===== src/rtl/bsg_cache_dma_arbiter.sv =====
// Shares one memory-side DMA channel among num_cache_p cache DMA ports; write bursts lock to their owner.
// Define BSG_CACHE_DMA_ARBITER_FIXED_PRIO_EN for fixed priority (lowest index wins) instead of round-robin.
module bsg_cache_dma_arbiter #(
    parameter int num_cache_p           = 2,
    parameter int addr_width_p          = 32,
    parameter int block_size_in_words_p = 8,
    parameter int ways_p                = 2,
    parameter int dma_data_width_p      = 32,
    parameter int burst_len_p           = 4,
    parameter int read_fifo_els_p       = 4,
    // Packet layout, MSB first: {write_not_read, way_id, mask, addr}
    localparam int way_id_width_lp = (ways_p > 1) ? $clog2(ways_p) : 1,
    localparam int pkt_width_lp    = 1 + way_id_width_lp + block_size_in_words_p + addr_width_p
) (
    input  logic                                            clk_i,
    input  logic                                            reset_i,
    input  logic [num_cache_p-1:0][pkt_width_lp-1:0]        dma_pkt_i,
    input  logic [num_cache_p-1:0]                          dma_pkt_v_i,
    output logic [num_cache_p-1:0]                          dma_pkt_yumi_o,
    input  logic [num_cache_p-1:0][dma_data_width_p-1:0]    dma_data_i,
    input  logic [num_cache_p-1:0]                          dma_data_v_i,
    output logic [num_cache_p-1:0]                          dma_data_yumi_o,
    output logic [num_cache_p-1:0][dma_data_width_p-1:0]    dma_data_o,
    output logic [num_cache_p-1:0]                          dma_data_v_o,
    input  logic [num_cache_p-1:0]                          dma_data_ready_and_i,
    output logic [pkt_width_lp-1:0]                         mem_pkt_o,
    output logic                                            mem_pkt_v_o,
    input  logic                                            mem_pkt_ready_and_i,
    output logic [dma_data_width_p-1:0]                     mem_wdata_o,
    output logic                                            mem_wdata_v_o,
    input  logic                                            mem_wdata_ready_and_i,
    input  logic [dma_data_width_p-1:0]                     mem_rdata_i,
    input  logic                                            mem_rdata_v_i,
    output logic                                            mem_rdata_ready_and_o
);

    localparam int id_width_lp       = $clog2(num_cache_p);
    localparam int cnt_width_lp      = (burst_len_p > 1) ? $clog2(burst_len_p) : 1;
    localparam int fifo_ptr_width_lp = (read_fifo_els_p > 1) ? $clog2(read_fifo_els_p) : 1;
    localparam int fifo_cnt_width_lp = $clog2(read_fifo_els_p + 1);
    localparam logic [cnt_width_lp-1:0] last_beat_lp = cnt_width_lp'(burst_len_p - 1);
    localparam int wnr_bit_lp = pkt_width_lp - 1;

    typedef enum logic {IDLE, SEND_WDATA} state_e;

    state_e                       state_r, state_n;
    logic [id_width_lp-1:0]       wid_r, gnt, start_id, rid;
    logic [cnt_width_lp-1:0]      wcnt_r, rcnt_r;
    logic [id_width_lp-1:0]       fifo_mem_r [read_fifo_els_p];
    logic [fifo_ptr_width_lp-1:0] fifo_wptr_r, fifo_rptr_r;
    logic [fifo_cnt_width_lp-1:0] fifo_cnt_r;
    logic                         fifo_full, fifo_empty, fifo_push, fifo_pop;
    logic [num_cache_p-1:0]       eligible;
    logic                         gnt_v, pkt_hs, wdata_hs, rdata_hs;

    assign fifo_full  = (fifo_cnt_r == fifo_cnt_width_lp'(read_fifo_els_p));
    assign fifo_empty = (fifo_cnt_r == '0);
    assign rid        = fifo_mem_r[fifo_rptr_r];

    always_comb begin
        eligible = '0;
        for (int unsigned i = 0; i < 32'(num_cache_p); i++)
            eligible[i] = dma_pkt_v_i[i] & (dma_pkt_i[i][wnr_bit_lp] | ~fifo_full);
    end

    // Scan starts at start_id and wraps, so the first eligible port from there wins.
    always_comb begin
        int unsigned idx;
        idx   = 0;
        gnt   = '0;
        gnt_v = 1'b0;
        for (int unsigned k = 0; k < 32'(num_cache_p); k++) begin
            idx = (32'(start_id) + k) % 32'(num_cache_p);
            if (!gnt_v && eligible[id_width_lp'(idx)]) begin
                gnt   = id_width_lp'(idx);
                gnt_v = 1'b1;
            end
        end
    end

    always_comb begin
        state_n         = state_r;
        mem_pkt_o       = dma_pkt_i[gnt];
        mem_pkt_v_o     = 1'b0;
        dma_pkt_yumi_o  = '0;
        pkt_hs          = 1'b0;
        mem_wdata_o     = dma_data_i[wid_r];
        mem_wdata_v_o   = 1'b0;
        dma_data_yumi_o = '0;
        wdata_hs        = 1'b0;
        case (state_r)
            IDLE: begin
                mem_pkt_v_o         = gnt_v & ~reset_i;
                pkt_hs              = mem_pkt_v_o & mem_pkt_ready_and_i;
                dma_pkt_yumi_o[gnt] = pkt_hs;
                if (pkt_hs && mem_pkt_o[wnr_bit_lp])
                    state_n = SEND_WDATA;
            end
            SEND_WDATA: begin
                mem_wdata_v_o            = dma_data_v_i[wid_r] & ~reset_i;
                wdata_hs                 = mem_wdata_v_o & mem_wdata_ready_and_i;
                dma_data_yumi_o[wid_r]   = wdata_hs;
                if (wdata_hs && (wcnt_r == last_beat_lp))
                    state_n = IDLE;
            end
            default: state_n = IDLE;
        endcase
    end

    // Fill data is broadcast; only the port at the ID FIFO head sees valid.
    always_comb begin
        dma_data_o            = '0;
        dma_data_v_o          = '0;
        for (int unsigned i = 0; i < 32'(num_cache_p); i++)
            dma_data_o[i] = mem_rdata_i;
        dma_data_v_o[rid]     = mem_rdata_v_i & ~fifo_empty & ~reset_i;
        mem_rdata_ready_and_o = ~fifo_empty & dma_data_ready_and_i[rid] & ~reset_i;
    end

    assign rdata_hs  = mem_rdata_v_i & mem_rdata_ready_and_o;
    assign fifo_push = pkt_hs & ~mem_pkt_o[wnr_bit_lp] & ~fifo_full;
    assign fifo_pop  = rdata_hs & (rcnt_r == last_beat_lp);

    always_ff @(posedge clk_i) begin
        if (reset_i) begin
            state_r     <= IDLE;
            wid_r       <= '0;
            wcnt_r      <= '0;
            rcnt_r      <= '0;
            fifo_wptr_r <= '0;
            fifo_rptr_r <= '0;
            fifo_cnt_r  <= '0;
        end else begin
            state_r <= state_n;
            if (pkt_hs && mem_pkt_o[wnr_bit_lp]) begin
                wid_r  <= gnt;
                wcnt_r <= '0;
            end else if (wdata_hs) begin
                wcnt_r <= (wcnt_r == last_beat_lp) ? '0 : wcnt_r + 1'b1;
            end
            if (rdata_hs)
                rcnt_r <= (rcnt_r == last_beat_lp) ? '0 : rcnt_r + 1'b1;
            if (fifo_push)
                fifo_wptr_r <= (fifo_wptr_r == fifo_ptr_width_lp'(read_fifo_els_p - 1))
                             ? '0 : fifo_wptr_r + 1'b1;
            if (fifo_pop)
                fifo_rptr_r <= (fifo_rptr_r == fifo_ptr_width_lp'(read_fifo_els_p - 1))
                             ? '0 : fifo_rptr_r + 1'b1;
            if (fifo_push && !fifo_pop)
                fifo_cnt_r <= fifo_cnt_r + 1'b1;
            else if (!fifo_push && fifo_pop)
                fifo_cnt_r <= fifo_cnt_r - 1'b1;
        end
    end

    always_ff @(posedge clk_i) begin
        if (fifo_push)
            fifo_mem_r[fifo_wptr_r] <= gnt;
    end

`ifdef BSG_CACHE_DMA_ARBITER_FIXED_PRIO_EN
    assign start_id = '0;
`else
    logic [id_width_lp-1:0] rr_ptr_r;

    always_ff @(posedge clk_i) begin
        if (reset_i)
            rr_ptr_r <= '0;
        else if (pkt_hs)
            rr_ptr_r <= (gnt == id_width_lp'(num_cache_p - 1)) ? '0 : gnt + 1'b1;
    end

    assign start_id = rr_ptr_r;
`endif

endmodule


===== config.mk =====
export PLATFORM = asap7
export DESIGN_NAME = bsg_cache_dma_arbiter
export DESIGN_NICKNAME = d
export VERILOG_FILES = /design/src/rtl/bsg_cache_dma_arbiter.sv
export SDC_FILE = /design/constraint.sdc
export NUM_CORES = 1
export LEC_CHECK = 0
export BUFFER_PORTS_ARGS = -buffer_cell BUFx2_ASAP7_75t_R
export CORE_UTILIZATION = 36
export CORNER = BC
export DETAILED_ROUTE_END_ITERATION = 8
export PLACE_DENSITY = 0.87
export SLEW_MARGIN = 20
export SYNTH_ARGS = -nofsm -noshare
export SYNTH_HDL_FRONTEND = slang
export SYNTH_SLANG_ARGS = --single-unit

===== constraint.sdc =====
# times in ps, capacitances in fF
create_clock -name clk_i -period 265 [get_ports clk_i]
set_input_delay 26.5 -clock clk_i [delete_from_list [all_inputs] [get_ports clk_i]]
set_output_delay 26.5 -clock clk_i [all_outputs]
set_load 1 [all_outputs]

---- Yosys cells after proc, flatten, opt, wreduce, memory -nomap -nowiden ----
Memories as Yosys holds them, arrays and structs flattened. A register that Yosys moved wholly into a read port is not among the register bits.
Cells that the tools add are included.
word-level totals
  register bits ........................... 14
  latch bits .............................. 0
  bits in writable memories ............... 4
  memory bits (read-only) ................. 0
  input port bits ......................... 191
  output and inout port bits .............. 147
  word-level logic and storage cells ...... 111
  memories kept ........................... 1
operators by class
  $add $sub $neg .......................... 8
  multipliers ............................. 0
  div/mod/pow operators ................... 0
  magnitude comparators ................... 8
  equality and inequality tests ........... 5
  shift-type cells ........................ 0
  mux-type cells .......................... 42
  bitwise operators ....................... 24
  reduce and logical (&&, ||, !) cells .... 15
memories
  memory      depth  bits a word  read ports  clocked after memory_dff  write ports  RTL line  text
  fifo_mem_r  4      1            1           1                         1            49        logic [id_width_lp-1:0] fifo_mem_r [read_fifo_els_p];
operator list
  cell                                                       count
  2-to-1 mux 42 bit                                          2
  2-to-1 mux 32 bit                                          2
  2-to-1 mux 1 bit                                           24
  2-to-1 mux 2 bit                                           8
  bitwise AND 1 bit                                          14
  < comparator 1 x 2 -> 1 bit (second input constant)        5
  logical AND 1 bit                                          9
  adder 2 x 1 -> 2 bit (second input constant)               4
  == test 2 bit (second input constant)                      4
  bitwise AND 2 bit                                          3
  2-to-1 mux 3 bit                                           2
  inverter 1 bit                                             5
  adder 3 x 1 -> 3 bit (second input constant)               1
  demux 1 bit (select 1 bit)                                 3
  == test 3 bit (second input constant)                      1
  greater-or-equal comparator 1 bit (second input constant)  3
  zero test 1 bit                                            3
  zero test 3 bit                                            1
  subtractor 3 x 1 -> 3 bit (second input constant)          1
  adder 1 bit (second input constant)                        2
  OR 1 bit                                                   2
  one-hot mux 1 bit (2 select lines)                         1
  nonzero test 2 bit                                         1
  OR reduction 2 bit                                         1

---- Depth between registers and ports, before layout ----
Gate-level depths: netlist of run 1.
  depth in word-level cells ............... 19
  mapped depth ............................ 8

---- Worst setup path before layout of run 1 ----
OpenSTA, ideal clock, no wires.
  kind .................................... register to register
  from .................................... reg fifo_cnt_r[1]
  to ...................................... reg fifo_cnt_r[2]
  arrival time ............................ 211.9 ps
  required time ........................... 249.8 ps
  setup slack ............................. 37.9 ps
  cell stages (with the launch flop) ...... 8
  path buffers ............................ 0
  clock period less this slack ............ 227.1 ps
  path through ............................ DFFHQNx1 NAND2x2 OA21x2 AO21x1 AOI221x1 AND4x1 OR4x1 NAND2x1
between the ends
  word-level cells in the longest chain between the ends .. 18
  elaborated cells on any way between the ends .. 39
  classes of those cells .................. add/sub: 2; eq/ne: 1; mux: 13; bitwise: 15; reduce/logical: 8
ends and longest elaborated chain
  element                                                 RTL line  text
  start, declared                                         51        logic [fifo_cnt_width_lp-1:0] fifo_cnt_r;
  start signal, assigned                                  150       fifo_cnt_r <= fifo_cnt_r + 1'b1;
  start signal, assigned                                  152       fifo_cnt_r <= fifo_cnt_r - 1'b1;
  == test 3 bit                                           56        assign fifo_full = (fifo_cnt_r == fifo_cnt_width_lp'(read_fifo_els_p));
  inverter 1 bit                                          63, 121
  OR 1 bit                                                63        eligible[i] = dma_pkt_v_i[i] & (dma_pkt_i[i][wnr_bit_lp] | ~fifo_full);
  bitwise AND 1 bit                                       63
  2-to-1 mux 1 bit (not written as such) (2 in a row)     74        if (!gnt_v && eligible[id_width_lp'(idx)]) begin
  2-to-1 mux 1 bit                                        74
  zero test 1 bit                                         74
  logical AND 1 bit                                       74
  2-to-1 mux 1 bit                                        74
  bitwise AND 1 bit or 2-to-1 mux 42 bit (tied branches)  93, 83
  bitwise AND 1 bit or 2-to-1 mux 42 bit (tied branches)  94, 83
  2-to-1 mux 1 bit or inverter 1 bit (tied branches)      91, 121
  bitwise AND 1 bit (2 in a row)                          121       assign fifo_push = pkt_hs & ~mem_pkt_o[wnr_bit_lp] & ~fifo_full;
  zero test 1 bit                                         151       else if (!fifo_push && fifo_pop)
  logical AND 1 bit                                       151
  nonzero test 2 bit (no line)                            n/a
Several ways; a longest one is shown, not always the timed one. The select of a mux whose other input is x is not followed.
A chain may end at the register's enable or synchronous reset.

---- Worst setup path after layout of run 1 ----
  from .................................... reg fifo_cnt_r[0]
  to ...................................... out mem_pkt_o[0]
between the ends
  word-level cells in the longest chain between the ends .. 12
  elaborated cells on any way between the ends .. 17
  classes of those cells .................. eq/ne: 1; mux: 9; bitwise: 5; reduce/logical: 2
ends and longest elaborated chain
  element                                                   RTL line  text
  == test 3 bit (*)                                         56
  inverter 1 bit (*)                                        63
  OR 1 bit                                                  63
  bitwise AND 1 bit                                         63
  2-to-1 mux 1 bit (not written as such) (2 in a row)       74
  2-to-1 mux 1 bit                                          74
  zero test 1 bit                                           74
  logical AND 1 bit                                         74
  2-to-1 mux 1 bit (*)                                      74
  2-to-1 mux 42 bit (not written as such) (*) (2 in a row)  83        mem_pkt_o = dma_pkt_i[gnt];
  end, declared                                             26        output logic [pkt_width_lp-1:0] mem_pkt_o,
Mark *: on every way between the ends. The rest lies on a longest branch, timed or not. The select of a mux whose other input is x is not followed.

==> results of run 1 <==
[final timing paths]
| kind | startpoint | endpoint | slack (ps) |
|---|---|---|---|
| min | reset_i | state_r | 11 |
| max reg2reg | fifo_cnt_r[0] | fifo_cnt_r[2] | 28 |
| min reg2reg | rcnt_r[1] | rcnt_r[1] | 37 |
| max | fifo_cnt_r[0] | mem_pkt_o[0] | 14 |
[state kept, by name, indices dropped and copies added, names as in the netlist, named ones only]
register / cells
rcnt_r: 2
fifo_cnt_r: 3
fifo_rptr_r: 2
wcnt_r: 2
fifo_wptr_r: 2
fifo_mem_r: 4
state_r: 1
wid_r: 1
rr_ptr_r: 1
[cell families after synthesis]
group	synth area share
AOI/OAI and AO/OA	0.286
and+or+nand+nor	0.334
xor gates and xnor gates	0.0235
DFF	0.165
buffers and inverters	0.191
[through the flow]
step                hold WS, ps  cell area (µm²)  utilization  setup WS (ps)
finish                     11.1             50.8        0.532           14.2
CTS                        10.4             49.7        0.520           6.30
detailed placement         36.2             49.5        0.518           16.4
global placement           35.2             49.5        0.518           21.7
global route               11.7             50.8        0.532           5.64
floorplan                  34.4             35.3            -           37.9
[layout make-up]
cell class / instances / area [µm²] / share of cell area
multi-input cells: 241 / 23.1 / 0.454
flip-flops and latches: 20 / 5.86 / 0.115
repair buffers: 254 / 18.8 / 0.371
well taps: 72 / 2.10 / 0.0413
clock buffers: 3 / 0.219 / 0.00431
inverters: 16 / 0.700 / 0.0138
[placed cells by master (no fill, tap or decap)]
master,synthesis,final
DFFHQNx2,0,2
AOI221x1,1,1
AOI21x1,7,7
XNOR2x2,2,2
AND2x4,0,6
OR4x1,1,1
OR3x2,1,1
BUFx3,0,11
BUFx4,0,1
DFFHQNx1,20,18
OR3x1,12,12
XOR2x2,1,1
AND2x2,82,76
AO221x1,1,1
NOR3x1,3,3
AO22x2,1,1
NAND2x2,1,1
OA21x2,2,2
NOR2x1,8,8
AND3x1,8,8
AND4x1,2,2
XNOR2x1,2,2
OA211x2,2,2
BUFx2,81,244
BUFx10,0,1
AO21x1,82,82
INVx1,16,16
AOI211x1,2,2
OAI21x1,7,7
OR2x2,4,4
NAND2x1,9,9
[power by group through the flow]
stage	Combinational [W]	Clock, W	Sequential, W
after floorplan	0.000145	0	0.000133
after global placement	0.000230	0	0.000134
after detailed placement	0.000232	0	0.000134
after CTS	0.000233	0.0000499	0.000129
after global routing	0.000248	0.0000531	0.000130
final	0.000237	0.0000496	0.000129
[synthesized netlist by cell type]
cell type,count,area [µm²]
AND2x2,82,7.17
AND3x1,8,0.700
AND4x1,2,0.204
AO21x1,82,7.17
AO221x1,1,0.146
AO22x2,1,0.146
AOI211x1,2,0.350
AOI21x1,7,0.816
AOI221x1,1,0.204
BUFx2,81,5.90
BUFx6f,1,0.146
DFFHQNx1,20,5.83
INVx1,16,0.700
NAND2x1,9,0.787
NAND2x2,1,0.146
NOR2x1,8,0.700
NOR3x1,3,0.481
OA211x2,2,0.233
OA21x2,2,0.204
OAI21x1,7,0.816
OR2x2,4,0.350
OR3x1,12,1.05
OR3x2,1,0.102
OR4x1,1,0.102
XNOR2x1,2,0.350
XNOR2x2,2,0.321
XOR2x2,1,0.160
[routing by layer]
layer | GRT usage | share of wire | routed length [µm]
M2 | 0.218 | 0.30 | 433
M3 | 0.174 | 0.34 | 484
M4 | 0.122 | 0.25 | 354
M5 | 0.0476 | 0.11 | 152
M6 | 0.00230 | 0.0014 | 2
M7 | 0 | 0 | 0
[what timing repair did]
action / in CTS / in global routing
gates resized for setup: 0 / 9
setup buffers: 0 / 6
setup endpoints to repair: 0 / 39
hold buffers: 0 / 0
==> flow_summary.toml, run 1 <==
[outcome]
outcome = "finished, final reports clean"

[grt]
grt-ovfl-total = 0
grt_pass1_vias = 3854
grt_max_degree = 46
track_usage = 0.112
grt_pass1_wl_mm = 1.94

[place]
placedCellCount = 596
globalplace.congestion = 0.577
port-buffer-count = 241
dp_hpwl_mm = 1.24

[clocking]
clockBufferDepth = 2
cts-buffers-inserted = 3
root_buffer = "BUFx2"
htreeDepth = 1
cts_tree = "done"
clock_latency_ps = 34
clk_pin_slew_ps = 24
cts.sink_count = 20

[die]
chipWidth_um = 11.9
dieArea_um2 = 142
fp.coreArea_um2 = 95.5
initial_core_util = 0.370
row_count = 36
die_h_um = 11.9
pin_count = 338

[cells_and_area]
antenna_cells = 0
drive_gt1_frac = 0.665
fillCellCount = 507
syn2layout_area_growth_pct = 43.9
fin_nets = 727
final_cells = 606

[timing]
rsz0062_at_grt = "false"
finalHoldViolCount = 0
fmax_ghz = 3.99
maxSlewHeadroom = 0.727
final-max-slew-violation-count = 0
finalSetupTns_ps = 0
setup_violations = 0
clock_skew_ps = 2.78
tightest_slew_ps = 87.2
fin_crit_ps = 251
fin_crit_sh = 0.946

[synth]
synth_seq_cells = 20
synthCells = 359
synth.avg_cell_area_um2 = 0.0983
netlist-cell-type-count = 27
synth_fp_nets = 550
synth_area_um2 = 35.3
seq_area_frac_synth = 0.165
yosys_warnings = 1

[setup_path]
arrival_ps = 224
crit_path_end_kind = "primary output"
critical_path_cell_count = 7
critical-path-slowest-cell = "DFFHQNx2"
path_cells = "NAND2x2 -> OAI21x1 -> AOI21x1 -> BUFx4 -> AND2x2 -> AO21x1 -> BUFx2"
crit_buf_inv = 2
worstPathRequired_ps = 239
cp-start-kind = "flip-flop"
critPathTopFamily = "compound AO/OA/AOI/OAI gates"
critPathMaxStageDelay_ps = 51
rr_worst_depth = 7
crit_fanout = 22
crit_type = "flip-flop to primary output"

[power]
power_w = 0.000416
pwr-share-clk = 0.119
p_per_area_mw_per_mm2 = 8200
pwr-share-comb = 0.570
leakagePower_nw = 33.4
power_switching_w = 0.000134
vdd.ir_drop.worst_mv = 2.22
seq_power_share = 0.311
p_int_w = 0.000282
switching_share = 0.322

[route]
drtPass1Iterations = 4
vias = 3895
drtIter0Drc = 80
antenna_left = 0
drc = 0
wl_per_cell_um = 2.35
drt-total-wl_mm = 1.43
routed_via_density = 6.43

[run]
maxCapViolCount = 0

[worst_hold_path]
worstHoldPathType = "input pin to flip-flop"
whs_path_depth = 2
Power figures use the tool's default switching activity.
==> inputs of run 2 (changes only) <==
Settings changed: BUFFER_PORTS_ARGS -buffer_cell BUFx2_ASAP7_75t_R to -buffer_cell BUFx4_ASAP7_75t_R, REMOVE_ABC_BUFFERS from default to 1.
==> run 2 against run 1 <==
  * Setup slack got worse by 11 ps
  * Total power rose by 15%
  * Combinational power grew 24%
  * Register-to-register slack worse by 9 ps
  * Die area unchanged
  * First-iteration DRC count up 11%
  * Critical endpoint is now mem_pkt_o[7]
  * Largest cell class is now non-clock buffers
==> flow_summary.toml, run 2 (synthesis gave the netlist of run 1 again) <==
[outcome]
outcome = "finished, final reports clean"

[timing]
final-max-slew-violation-count = 0
fin_crit_sh = 0.990
fmax_ghz = 3.81
finalHoldViolCount = 0
clock_skew_ps = 3.13
timing.final.ws_setup_ps = 2.74
maxSlewHeadroom = 0.719
tightest_slew_ps = 90.1
fin_crit_ps = 262
setup_violations = 0

[power]
power_w = 0.000478
leakagePower_nw = 41.3
power_switching_w = 0.000135
pwr-share-clk = 0.116
switching_share = 0.283
pwr-share-comb = 0.614
seq_power_share = 0.270
p_per_area_mw_per_mm2 = 8250
vdd.ir_drop.worst_mv = 2.39
p_int_w = 0.000343

[place]
dp_hpwl_mm = 1.60
dp_slack_ps = 21.2
port-buffer-count = 241
globalplace.congestion = 0.617
dpl_cell_area_um2 = 56.6

[clocking]
cts_tree = "done"
clock_latency_ps = 35
cts-buffers-inserted = 3
htreeDepth = 1
clk_pin_slew_ps = 27
cts.sink_count = 20
cts_hold_buffers = 0
root_buffer = "BUFx2"
clockBufferDepth = 2

[cells_and_area]
regMostFlops = "fifo_mem_r"
final_common_cell = "BUFx4"
mostFrequentLayoutCells = "242 x BUFx4, 82 x AO21x1, 81 x AND2x2"
fillCellCount = 521
ff_latch_area_um2 = 5.86
antenna_cells = 0
largestRegisters = "fifo_mem_r: 4 flops, fifo_cnt_r: 3 flops"
fin_area_um2 = 58.0
largest_register_ffs = 4
fin_nets = 728
multi_input_area_um2 = 22.8
syn2layout_area_growth_pct = 64.2
drive_gt1_frac = 0.666

[route]
wirelength_m2_um = 441
drtIter0Drc = 89
m4_wirelength_um = 408
drc = 0
route.m3.wl_um = 510
drt-total-wl_mm = 1.75
routed_via_density = 6.54
wl_per_cell_um = 2.88
antenna_left = 0
vias = 3976
drtPass1Iterations = 2

[grt]
grt_pass1_vias = 4006
track_usage = 0.145
grt_max_degree = 46
grt_pass1_wl_mm = 2.36
grt-ovfl-total = 0

[setup_path]
cp-start-kind = "flip-flop"
crit_fanout = 38
arrival_ps = 236
crit_type = "flip-flop to primary output"
worstPathRequired_ps = 239
crit_path_end_kind = "primary output"

[die]
die_h_um = 11.9
chipWidth_um = 11.9
fp.coreArea_um2 = 95.5
dieArea_um2 = 142
pin_count = 338
initial_core_util = 0.370
row_count = 36

[run]
maxCapViolCount = 0

[worst_hold_path]
worstHoldPathType = "input pin to flip-flop"
==> run 2: cell types whose count changed in the layout (fill, tap and decap cells not counted), moves of 5 or more <==
cell / change
AND2x2: +5
AND2x4: -5
BUFx2: -241
BUFx4: +241
==> run 2: final timing paths <==
kind	startpoint	end	cells past startpoint	slack [ps]
worst min-delay path	reset_i	state_r	2	9
worst min register to register	rcnt_r[1]	rcnt_r[1]	1	38
worst max-delay path	fifo_cnt_r[1]	mem_pkt_o[7]	7	3
worst max register to register	fifo_cnt_r[1]	fifo_cnt_r[2]	8	18
==> run 2: repair_timing <==
item,in CTS,in global routing
pin swaps,0,4
hold endpoints to repair,0,0
cloned,0,1
setup endpoints to repair,9,35
setup buffers,2,5
resized for setup,2,6
==> run 2: critical path, cell delays in order, from the launching register on <==
cell and delay, ps:
DFFHQNx2 51, NAND2x2 18, OAI21x1 16, AO21x1 24
BUFx10 22, BUFx12f 22, AO21x1 15, BUFx4 18
==> run 2: metrics by stage <==
| step | cells | setup TNS, ps | utilization | hold WS [ps] |
|---|---|---|---|---|
| finish | 608 | 0 | 0.607 | 8.64 |
| global route | 608 | -2.71 | 0.607 | 8.74 |
| CTS | 602 | 0 | 0.598 | 8.04 |
| detailed placement | 596 | 0 | 0.592 | 37.3 |
| global placement | 596 | 0 | 0.592 | 35.8 |
| floorplan | 277 | -560 | - | 21.2 |
==> run 2: area by class of cell <==
| class | count | area share |
|---|---|---|
| well taps | 72 | 0.0362 |
| clock inverters | 1 | 0.00126 |
| flip-flops and latches | 20 | 0.101 |
| repair buffers | 255 | 0.453 |
| multi-input cells | 241 | 0.393 |
| inverters | 16 | 0.0121 |
| clock buffers | 3 | 0.00377 |
==> run 2: routing by layer <==
metal	up-vias	share of wire	global-route usage
M5	25	0.19	0.169
M3	403	0.29	0.188
M4	206	0.23	0.164
M7	-	0	0
M2	1868	0.25	0.207
M6	2	0.029	0.0399
M1	1472	-	-
==> run 2: power groups by stage <==
stage          Clock [W]  Combinational, W  Sequential (W)
2_1_floorplan          0          0.000117        0.000134
3_3_place_gp           0          0.000285        0.000134
3_5_place_dp           0          0.000287        0.000134
4_1_cts        0.0000554          0.000288        0.000129
5_1_grt        0.0000582          0.000304        0.000130
6_report       0.0000555          0.000294        0.000129
==> inputs of run 3 (changes only) <==
Settings changed: CORE_MARGIN from default to 3.
==> run 3 against run 2 <==
  * The flow now finishes with violations (setup timing)
  * Cell count fell by 0.66%
  * First-iteration DRC count fell by 2.2%
  * Die area rose by 79%
  * Utilization rose by 1.2 points
  * Clock power rose by 12%
  * Critical path type unchanged
  * Largest cell class unchanged
==> flow_summary.toml, run 3 (synthesis gave the netlist of run 1 again) <==
[route]
m4_wirelength_um = 751
route.m3.wl_um = 516
antenna_left = 0
wl_per_cell_um = 3.45
wirelength_m2_um = 434
drtIter0Drc = 87
drc = 0
vias = 3929
routed_via_density = 6.50
drtPass1Iterations = 6
drt-total-wl_mm = 2.08

[timing]
timing.final.ws_setup_ps = -0.698
fin_crit_ps = 266
fmax_ghz = 3.76
timing.hold.ws_ps = 7.96
maxSlewHeadroom = 0.720
clock_skew_ps = 2.53
final-max-slew-violation-count = 0
tightest_slew_ps = 89.5
rsz0062_at_grt = "false"
fin_crit_sh = 1.00
setup_violations = 1
finalHoldViolCount = 0
finalSetupTns_ps = -0.698

[place]
placedCellCount = 593
globalplace.congestion = 0.619
port-buffer-count = 241
dpl_cell_area_um2 = 56.4
dp_hpwl_mm = 1.92

[grt]
grt_pass1_vias = 3958
track_usage = 0.0941
grt_max_degree = 46
grt-ovfl-total = 0
grt_pass1_wl_mm = 2.74

[setup_path]
rr_worst_depth = 8
crit_start = "fifo_cnt_r[0]"
crit_fanout = 45
rr_startpoint = "fifo_cnt_r[2]"
worstPathRequired_ps = 239
crit_type = "flip-flop to primary output"
crit_path_end_kind = "primary output"
cp-start-kind = "flip-flop"
endpoint = "mem_pkt_o[9]"
timing.rr.end = "fifo_cnt_r[2]"
arrival_ps = 239
reg2reg_setup_slack_ps = 22

[cells_and_area]
final_common_cell = "BUFx4"
mostFrequentLayoutCells = "241 x BUFx4, 82 x AO21x1, 80 x AND2x2"
antenna_cells = 0
final_cells = 604
largest_register_ffs = 4
drive_gt1_frac = 0.667
regMostFlops = "fifo_mem_r"
fin_nets = 726
fin_area_um2 = 57.5
syn2layout_area_growth_pct = 62.9
largestRegisters = "fifo_mem_r: 4 flops, fifo_cnt_r: 3 flops"

[clocking]
root_buffer = "BUFx2"
htreeDepth = 1
clock_latency_ps = 35
cts-buffers-inserted = 3
cts.sink_count = 20
cts_tree = "done"
clockBufferDepth = 2
clk_pin_slew_ps = 27

[worst_hold_path]
worstHoldPathType = "input pin to flip-flop"
whs_path_depth = 2

[power]
power_w = 0.000484
vdd.ir_drop.worst_mv = 2.76
leakagePower_nw = 40.7
p_per_area_mw_per_mm2 = 8420

[die]
chipWidth_um = 15.9
pin_count = 338
die_h_um = 15.9
initial_core_util = 0.380
fp.coreArea_um2 = 92.9
row_count = 35
dieArea_um2 = 253

[run]
maxCapViolCount = 0

[outcome]
outcome = "finished, violations left"
violations = "setup timing"
## run 3: area by class of cell
type	instances	area (µm²)
clock buffers	4	0.335
well taps	70	2.04
flip-flops and latches	20	5.88
inverters	16	0.700
multi-input cells	241	22.8
repair buffers	253	25.7
fillers	501	35.4
## run 3: what timing repair did
item	CTS	global route
pin swaps	0	3
hold buffers	0	0
setup buffers	0	7
resized for setup	1	4
setup endpoints to repair	16	41
## run 3: how the worst min path moves through the flow
stage              start            end  slack, ps
6_report         reset_i        state_r          8
5_1_grt          reset_i        state_r          7
4_1_cts          reset_i        state_r          8
3_5_place_dp   rcnt_r[1]      rcnt_r[1]         37
3_3_place_gp   rcnt_r[1]      rcnt_r[1]         36
2_1_floorplan    reset_i  fifo_cnt_r[1]         21
## run 3: worst max-delay path, stage by stage, from the launching register on
cell and delay (ps):
DFFHQNx2 54, NAND2x2 16, OA21x2 23, AOI21x1 10, BUFx6f 22, AND2x4 26
AO21x1 17, BUFx4 20
## run 3: routing by layer
layer / global-route usage / part of all wire
M7: 0 / 0
M6: 0.0326 / 0.033
M5: 0.0796 / 0.15
M4: 0.181 / 0.36
M3: 0.102 / 0.25
M2: 0.113 / 0.21
## run 3: per-stage QoR
step	util	worst slack (ps)
6_report	0.619	-0.698
5_1_grt	0.619	1.78
4_1_cts	0.611	1.92
3_5_place_dp	0.607	17.5
3_3_place_gp	0.607	23.6
2_1_floorplan	-	-70.4
## run 3: power by group
group	total (W)	leakage [nW]	switching [W]	internal, W
clock network	0.0000621	0.217	0.0000376	0.0000245
logic	0.000293	37.0	0.0000933	0.000199
registers	0.000129	3.39	0.00000631	0.000123
total	0.000484	40.7	0.000137	0.000347
